$ cat config.mk
export PLATFORM = asap7
export DESIGN_NAME = tf_addr_gen
export DESIGN_NICKNAME = d
export VERILOG_FILES = /design/src/rtl/tf_addr_gen_pkg.sv /design/src/rtl/tf_addr_gen_calc.sv /design/src/rtl/tf_addr_gen.sv
export SDC_FILE = /design/constraint.sdc
export NUM_CORES = 1
export LEC_CHECK = 0
export ABC_AREA = 1
export BUFFER_PORTS_ARGS = -buffer_cell BUFx4_ASAP7_75t_R
export CORE_UTILIZATION = 44
export CORNER = WC
export CTS_BUF_LIST = BUFx8_ASAP7_75t_R
export DETAILED_ROUTE_END_ITERATION = 12
export PLACE_DENSITY = 0.67
export SLEW_MARGIN = 20
export SYNTH_ARGS = -nofsm -noshare
export SYNTH_HDL_FRONTEND = slang
export SYNTH_SLANG_ARGS = --single-unit
$ cat constraint.sdc
# times in ps, capacitances in fF
create_clock -name clk -period 400 [get_ports clk]
set_input_delay 40 -clock clk [delete_from_list [all_inputs] [get_ports clk]]
set_output_delay 40 -clock clk [all_outputs]
set_load 1 [all_outputs]
$ cat src/rtl/tf_addr_gen_pkg.sv
// Shared definitions for the twiddle-factor address generator.
// Covers transform size defaults, the stage counter width and the sequencer states.
package tf_addr_gen_pkg;

    localparam int TF_LOGN  = 10;
    localparam int TF_ADDRW = TF_LOGN + 1;
    localparam int STAGE_W  = 4;

    typedef enum logic [1:0] {
        ST_IDLE = 2'd0,
        ST_RUN  = 2'd1,
        ST_DONE = 2'd2
    } tf_state_e;

endpackage

$ cat src/rtl/tf_addr_gen_calc.sv
// Combinational twiddle address for one beat: idx = 2^s + group, where the top bit
// selects the forward or inverse half of the table.
module tf_addr_gen_calc
    import tf_addr_gen_pkg::*;
#(
    parameter int LOGN  = TF_LOGN,
    parameter int ADDRW = TF_ADDRW
) (
    input  logic               op,
    input  logic [STAGE_W-1:0] s,
    input  logic [LOGN-3:0]    c,
    output logic [ADDRW-1:0]   g1_addr,
    output logic [ADDRW-1:0]   g2_addr,
    output logic               special
);

    logic [LOGN-1:0] c_ext;
    logic [LOGN-1:0] base;
    logic [LOGN-1:0] g1;
    logic [LOGN-1:0] g2;

    always_comb begin
        c_ext = {2'b00, c};
        base  = LOGN'(1) << s;
        g1    = '0;
        g2    = '0;
        // Unit 2 sits N/4 butterflies above unit 1, i.e. 2^(s-1) groups higher.
        if (s != '0) begin
            g1 = c_ext >> (STAGE_W'(LOGN - 1) - s);
            g2 = g1 + (LOGN'(1) << (s - STAGE_W'(1)));
        end
        g1_addr = {op, base + g1};
        g2_addr = {op, base + g2};
        special = (s != '0);
    end

endmodule

$ cat src/rtl/tf_addr_gen.sv
// Twiddle-ROM address sequencer: walks every NTT/INTT stage, two butterflies per beat.
// state   | meaning
// IDLE    | waiting for start; start issues the first beat on the same edge
// RUN     | one beat per non-stalled edge; a stalled edge inserts one invalid cycle
// DONE    | one-cycle done pulse after the last beat, start dropped here
module tf_addr_gen
    import tf_addr_gen_pkg::*;
#(
    parameter int LOGN  = TF_LOGN,
    parameter int ADDRW = TF_ADDRW
) (
    input  logic               clk,
    input  logic               rstn,
    input  logic               start,
    input  logic               op_i,
    input  logic               stall,
    output logic               op,
    output logic               special_add,
    output logic [ADDRW-1:0]   gamma1_add,
    output logic [ADDRW-1:0]   gamma2_add,
    output logic               addr_valid,
    output logic [STAGE_W-1:0] stage,
    output logic               last,
    output logic               busy,
    output logic               done
);

    localparam int                 CW     = LOGN - 2;
    localparam logic [CW-1:0]      C_MAX  = '1;
    localparam logic [STAGE_W-1:0] S_LAST = STAGE_W'(LOGN - 1);

    tf_state_e          state_q, state_d;
    logic [STAGE_W-1:0] ps_q, ps_d;
    logic [CW-1:0]      pc_q, pc_d;
    logic               op_q, op_d;
    logic               special_q, special_d;
    logic [ADDRW-1:0]   g1_q, g1_d;
    logic [ADDRW-1:0]   g2_q, g2_d;
    logic               valid_q, valid_d;
    logic [STAGE_W-1:0] stage_q, stage_d;
    logic               last_q, last_d;
    logic               busy_q, busy_d;
    logic               done_q, done_d;

    logic               issue_op;
    logic [STAGE_W-1:0] issue_s;
    logic [CW-1:0]      issue_c;
    logic [STAGE_W-1:0] s_final;
    logic               issue_last;
    logic [STAGE_W-1:0] nxt_s;
    logic [CW-1:0]      nxt_c;
    logic               do_issue;
    logic [ADDRW-1:0]   calc_g1;
    logic [ADDRW-1:0]   calc_g2;
    logic               calc_special;

    // ps/pc point at the next beat to issue; in IDLE the first beat comes from op_i.
    always_comb begin
        if (state_q == ST_IDLE) begin
            issue_op = op_i;
            issue_s  = op_i ? S_LAST : '0;
            issue_c  = '0;
        end else begin
            issue_op = op_q;
            issue_s  = ps_q;
            issue_c  = pc_q;
        end
        s_final    = issue_op ? '0 : S_LAST;
        issue_last = (issue_s == s_final) && (issue_c == C_MAX);
        if (issue_c == C_MAX) begin
            nxt_c = '0;
            nxt_s = issue_op ? (issue_s - STAGE_W'(1)) : (issue_s + STAGE_W'(1));
        end else begin
            nxt_c = issue_c + CW'(1);
            nxt_s = issue_s;
        end
    end

    tf_addr_gen_calc #(
        .LOGN  (LOGN),
        .ADDRW (ADDRW)
    ) u_calc (
        .op      (issue_op),
        .s       (issue_s),
        .c       (issue_c),
        .g1_addr (calc_g1),
        .g2_addr (calc_g2),
        .special (calc_special)
    );

    always_comb begin
        state_d   = state_q;
        ps_d      = ps_q;
        pc_d      = pc_q;
        op_d      = op_q;
        special_d = special_q;
        g1_d      = g1_q;
        g2_d      = g2_q;
        valid_d   = 1'b0;
        stage_d   = stage_q;
        last_d    = last_q;
        busy_d    = busy_q;
        done_d    = 1'b0;
        do_issue  = 1'b0;

        case (state_q)
            ST_IDLE: begin
                busy_d = 1'b0;
                last_d = 1'b0;
                if (start) begin
                    state_d  = ST_RUN;
                    op_d     = op_i;
                    busy_d   = 1'b1;
                    do_issue = 1'b1;
                end
            end
            ST_RUN: begin
                if (last_q) begin
                    state_d = ST_DONE;
                    last_d  = 1'b0;
                    done_d  = 1'b1;
                end else if (!stall) begin
                    do_issue = 1'b1;
                end
            end
            ST_DONE: begin
                state_d = ST_IDLE;
                busy_d  = 1'b0;
            end
            default: begin
                state_d = ST_IDLE;
                busy_d  = 1'b0;
            end
        endcase

        if (do_issue) begin
            g1_d      = calc_g1;
            g2_d      = calc_g2;
            special_d = calc_special;
            stage_d   = issue_s;
            last_d    = issue_last;
            valid_d   = 1'b1;
            ps_d      = nxt_s;
            pc_d      = nxt_c;
        end
    end

    always_ff @(posedge clk) begin
        if (!rstn) begin
            state_q   <= ST_IDLE;
            ps_q      <= '0;
            pc_q      <= '0;
            op_q      <= 1'b0;
            special_q <= 1'b0;
            g1_q      <= '0;
            g2_q      <= '0;
            valid_q   <= 1'b0;
            stage_q   <= '0;
            last_q    <= 1'b0;
            busy_q    <= 1'b0;
            done_q    <= 1'b0;
        end else begin
            state_q   <= state_d;
            ps_q      <= ps_d;
            pc_q      <= pc_d;
            op_q      <= op_d;
            special_q <= special_d;
            g1_q      <= g1_d;
            g2_q      <= g2_d;
            valid_q   <= valid_d;
            stage_q   <= stage_d;
            last_q    <= last_d;
            busy_q    <= busy_d;
            done_q    <= done_d;
        end
    end

    assign op          = op_q;
    assign special_add = special_q;
    assign gamma1_add  = g1_q;
    assign gamma2_add  = g2_q;
    assign addr_valid  = valid_q;
    assign stage       = stage_q;
    assign last        = last_q;
    assign busy        = busy_q;
    assign done        = done_q;

endmodule

Yosys cells after proc, flatten, opt, wreduce, memory -nomap -nowiden
Cells that the tools add are included.
{"block": "op_classes", "add_sub_neg": 7, "eq_ne": 5, "n_shift": 3, "mux": 22, "n_reduce_logical": 8}
{"op": "$add 10x10->10", "n": 3}
{"op": "$mux 10", "n": 2}
{"op": "$mux 4", "n": 5}
{"op": "$shl 1x4->10 const A", "n": 2}
{"op": "$mux 8", "n": 2}
{"op": "$shr 8x4->10", "n": 1}
{"op": "$add 8x1->8 const B", "n": 1}
{"op": "$eq 8x8->1 const B", "n": 1}
{"op": "$mux 1", "n": 8}
{"op": "$reduce_and 2->1", "n": 3}
{"op": "$add 4x1->4 const B", "n": 1}
{"op": "$eq 4x4->1", "n": 1}
{"op": "$mux 2", "n": 2}
{"op": "$ne 2x2->1 const B", "n": 2}
{"op": "$pmux 1 s2", "n": 2}
{"op": "$pmux 2 s2", "n": 1}
{"op": "$reduce_bool 4->1", "n": 1}
{"op": "$sub 4x1->4 const B", "n": 1}
{"op": "$sub 4x4->4 const A", "n": 1}
{"op": "$eq 2x1->1 const B", "n": 1}
{"op": "$logic_not 2->1", "n": 1}
{"op": "$reduce_bool 2->1", "n": 1}
{"op": "$reduce_or 2->1", "n": 1}
{"op": "$logic_and 1x1->1", "n": 1}
{"block": "totals", "ff_bits": 46, "in_bits": 5, "out_inout_bits": 32, "wordCells": 57}

Logic depth before layout (Yosys ltp)
{"block": "logic_depth", "word_depth": 7, "ltp_mapped": 11, "depth_no_buf": 9}

Modules after synthesis
From an unflattened synthesis, not the netlist that was laid out.
{"block": "unflattened", "hier_cells": 375, "hier_area_um2": 44.032}
{"mod": "tf_addr_gen", "instances": 1, "cells_per_inst": 266, "area_per_inst_um2": 33.680, "seq_area_each_um2": 13.414}
{"mod": "tf_addr_gen_calc", "instances": 1, "cells_per_inst": 109, "area_per_inst_um2": 10.352, "seq_area_each_um2": 0.000}

Least setup slack after synthesis
Ideal clock, no wire load.
{"block": "synth_timing", "path_type": "reg2reg", "start": "register state_q[1]", "end": "register g2_q[6] (netlist: gamma2_add[6])", "setup_ps": 30.0, "arrival_time_ps": 386.3, "required_ps": 370.0, "path_slack_ps": -16.3, "path_stages_with_launch": 9, "n_path_buf": 2, "period_less_slack_ps": 416.3, "path_cell_list": "DFFHQNx1 BUFx6f BUFx12f AOI21x1 INVx2 OR4x1 NAND2x1 AOI21x1 AOI21x1"}
{"block": "synth_between", "elab_chain_len": 7, "elab_cells_between_ends": 14, "cone_classes": "add/sub (4); eq/ne (1); shift (3); mux (4); reduce/logical (2)"}
{"item": "from (decl)", "line_no": "tf_addr_gen.sv:32", "text": "tf_state_e state_q, state_d;"}
{"item": "from (signal assigned)", "line_no": "tf_addr_gen.sv:163", "text": "state_q <= state_d;"}
{"item": "$logic_not 2->1", "line_no": "tf_addr_gen.sv:59, tf_addr_gen.sv:106"}
{"item": "$mux 4", "line_no": "tf_addr_gen.sv:59", "text": "if (state_q == ST_IDLE) begin"}
{"item": "$sub 4x4->4 or $sub 4x1->4 (tied branches)", "line_no": "tf_addr_gen_calc.sv:29, tf_addr_gen_calc.sv:30"}
{"item": "$shr 8x4->10 or $shl 1x4->10 (tied branches)", "line_no": "tf_addr_gen_calc.sv:29, tf_addr_gen_calc.sv:30"}
{"item": "$add 10x10->10", "line_no": "tf_addr_gen_calc.sv:30", "text": "g2 = g1 + (LOGN'(1) << (s - STAGE_W'(1)));"}
{"item": "$mux 10", "line_no": "tf_addr_gen_calc.sv:28", "text": "if (s != '0) begin"}
{"item": "$add 10x10->10", "line_no": "tf_addr_gen_calc.sv:33", "text": "g2_addr = {op, base + g2};"}
{"item": "to (signal assigned)", "line_no": "tf_addr_gen.sv:169", "text": "g2_q <= g2_d;"}
{"item": "to (decl)", "line_no": "tf_addr_gen.sv:38", "text": "logic [ADDRW-1:0] g2_q, g2_d;"}
Several ways; a longest one is shown, not always the timed one.
A chain may end at the register's enable or synchronous reset.

Worst setup path in the final report
{"block": "layout_timing", "start": "register state_q[0]", "end": "register g2_q[1] (netlist: gamma2_add[1])"}
Same word-level chain as after synthesis.

==> results.toml <==
[status]
status = "complete, but fails checks"
violations = "setup timing"

[cts]
cts_max_level = 2
path_clk_slew_ps = 27
cts_tree = "built"
cts_made_buffers = 5
root_buffer = "BUFx8"
cts_buffer_depth = 2
cts_sinks = 45
clk_latency_ps = 71

[sta]
rsz0062_at_grt = "true"
fin_crit_ps = 411
finalSetupTns_ps = -46.7
report.final.slew_viol_count = 0
timing.fmax_ghz = 2.43
fin_skew_ps = 4.43
min_period_over_period_pct = 103
setup_viol = 7
whs_ps = 17.5
worstMarginPinSlew_ps = 161
relSlewSlack_pct = 49.8
fin_ws_ps = -11.4
finalHoldViolations = 0

[critical_path]
reg2reg_depth = 10
cp.arrival_ps = 459
cp_data_required_time_ps = 447
path_max_fanout = 7
rrSetupSlack_ps = -11
worstSetupPathType = "flip-flop to flip-flop"
rr_startpoint = "state_q[0]$_SDFFE_PN0P_"
end_kind = "flip-flop"
critPathLaunchType = "flip-flop"
r2r_end = "gamma2_add[1]$_SDFFE_PN0P_"

[route]
first_pass_iters = 3
ant_nets = 0
wire_per_inst_microns = 1.59
dr.first_iter.drc_count = 63
wl_microns = 871
vias = 3339
drc = 0
route.m4.wl_microns = 58
drt-vias-per-instance = 6.08
dr_wl_m3_microns = 428
m2_length_microns = 362

[synth]
syn_area_per_cell_sq_um = 0.117
yosys_register_bits = 45
synth_cell_types = 31
synthesis.nets = 379
ys_seq_area_share_pct = 30.0
netlist_area_sq_um = 43.8
synthCells = 374
async_flop_share_pct = 0
ys_warn_count = 1
ys.flop_type = "DFFHQNx1"

[pwr]
clkPwrFrac_pct = 27.2
seq_power_share_pct = 44.7
p_per_area_nw_per_um2 = 4650
power.internal_uw = 185
switchingPower_uw = 76.8
irDropWorstVdd_mv = 2.17
pwr-share-comb_pct = 28.1
power_leakage_uw = 0.789
p_sw_share_pct = 29.2
power_uw = 263

[die]
coreArea_sq_um = 96.6
rows = 36
dieArea_sq_um = 143
start_util_pct = 45.3
die_h_microns = 12.0
die_w_microns = 12.0
io_pins = 37

[layout]
nets = 481
layout.cells.most_common = "INVx1"
multi_input_area_sq_um = 26.0
filler_cell_count = 539
seq_area_sq_um = 13.1
drive_above_1_share_pct = 38.4
layout_common_cells = "INVx1 (60), BUFx2 (47), AOI21x1 (46), DFFHQNx1 (45), NAND2x1 (44)"
area_delta_synth_final_pct = 29.1
fin_cells = 549
num_antenna_cells = 0

[worst_hold_path]
hp-class = "input pin to flip-flop"
hold_end = "busy$_SDFFE_PN0N_"
whs_path_depth = 2
hold_path_startpoint = "start"

[placement]
io_buffers = 36
dpl.cell_count = 527
dpl.hpwl_microns = 685
dpl_worst_slack_ps = -10.2
gp_congestion = 0.558

[global_routing]
grt_pass1_wl_microns = 1410
grt_overflow = 0
grt_pass1_vias = 3155
grt_usage_pct = 7.41
grt_start_max_net_pins = 23

[job]
drv_cap = 0
## metrics by stage
stage	utilization [%]	area (sq um)
6_report	58.5	56.5
5_1_grt	58.5	56.5
4_1_cts	56.8	54.9
3_5_place_dp	54.9	53.0
3_3_place_gp	54.9	53.0
2_1_floorplan	-	44.0
## power by group through the flow
stage / Sequential (uW) / Clock [uW] / Combinational (uW)
finish: 117 / 71.4 / 74.0
global route: 118 / 75.7 / 77.8
CTS: 117 / 72.8 / 69.9
detailed placement: 121 / 0 / 68.3
global placement: 121 / 0 / 68.0
floorplan: 120 / 0 / 47.8
## cell families after synthesis
group / count (synthesis) / share of synthesized area [%]
flops: 45 / 30.0
compound gates: 105 / 27.6
simple gates: 132 / 29.6
xor+xnor: 2 / 0.733
buf+inv: 90 / 12.1
## synth_stat cells (3+ instances only)
master,n,area (sq um)
INVx1,65,2.84
NAND2x1,47,4.11
AOI21x1,46,5.37
DFFHQNx1,45,13.1
NOR2x1,30,2.62
OAI21x1,16,1.87
AND3x1,15,1.31
AO21x1,15,1.31
AND2x2,13,1.14
OA21x2,13,1.33
BUFx2,8,0.583
AOI211x1,6,1.05
NOR3x1,6,0.962
AO22x1,5,0.656
INVx2,5,0.292
NAND3x1,5,0.802
BUFx3,4,0.350
NAND2x2,4,0.583
AND2x4,3,0.437
BUFx6f,3,0.437
NOR2x2,3,0.437
OR3x1,3,0.262
## cell type report
| type | count | area share, % |
|---|---|---|
| Clock buffer | 5 | 1.55 |
| Multi-Input combinational cell | 239 | 46.0 |
| Tap cell | 72 | 3.71 |
| Timing Repair Buffer | 113 | 19.2 |
| Sequential cell | 45 | 23.2 |
| Clock inverter | 3 | 0.361 |
| Inverter | 72 | 5.96 |
## sequential cells by signal, summed over array words and instances, names as in the netlist
name	cells
gamma1_add	11
gamma2_add	10
pc_q	8
ps_q	4
stage	4
state_q	2
addr_valid	1
busy	1
done	1
last	1
op	1
special_add	1
## routing by layer
| layer | global-route usage, % | part of all wire, % |
|---|---|---|
| M3 | 15.0 | 49 |
| M6 | 0 | 0 |
| M2 | 17.2 | 42 |
| M5 | 2.09 | 2.5 |
| M4 | 1.67 | 6.7 |
| M7 | 0 | 0 |
## timing repair
item                                    CTS  global route
resized for setup                         4            29
setup buffers                             7             5
pin swaps                                 5             8
hold buffers                              0             0
gates cloned                              0             2
endpoints found under the setup margin   17            29
## worst max-delay path by stage
stage | startpoint | to | cells after the start
after floorplan | state_q[1]$_SDFFE_PN0P_ | gamma2_add[6]$_SDFFE_PN0P_ | 8
after global placement | state_q[1]$_SDFFE_PN0P_ | gamma2_add[6]$_SDFFE_PN0P_ | 7
after detailed placement | state_q[0]$_SDFFE_PN0P_ | gamma2_add[1]$_SDFFE_PN0P_ | 10
after CTS | state_q[0]$_SDFFE_PN0P_ | gamma2_add[1]$_SDFFE_PN0P_ | 10
after global routing | state_q[0]$_SDFFE_PN0P_ | ps_q[2]$_SDFFE_PN0P_ | 12
final | state_q[0]$_SDFFE_PN0P_ | gamma2_add[1]$_SDFFE_PN0P_ | 10
## critical path: stages, from the launching register on
cell      delay, ps
DFFHQNx1         82
BUFx6f           39
BUFx6f           27
AOI21x1          20
INVx1            25
NAND2x1          39
BUFx3            39
AND3x1           36
AND2x2           37
AOI21x1          22
AOI21x1          20
Note: power is estimated with default switching activity, not from simulation.
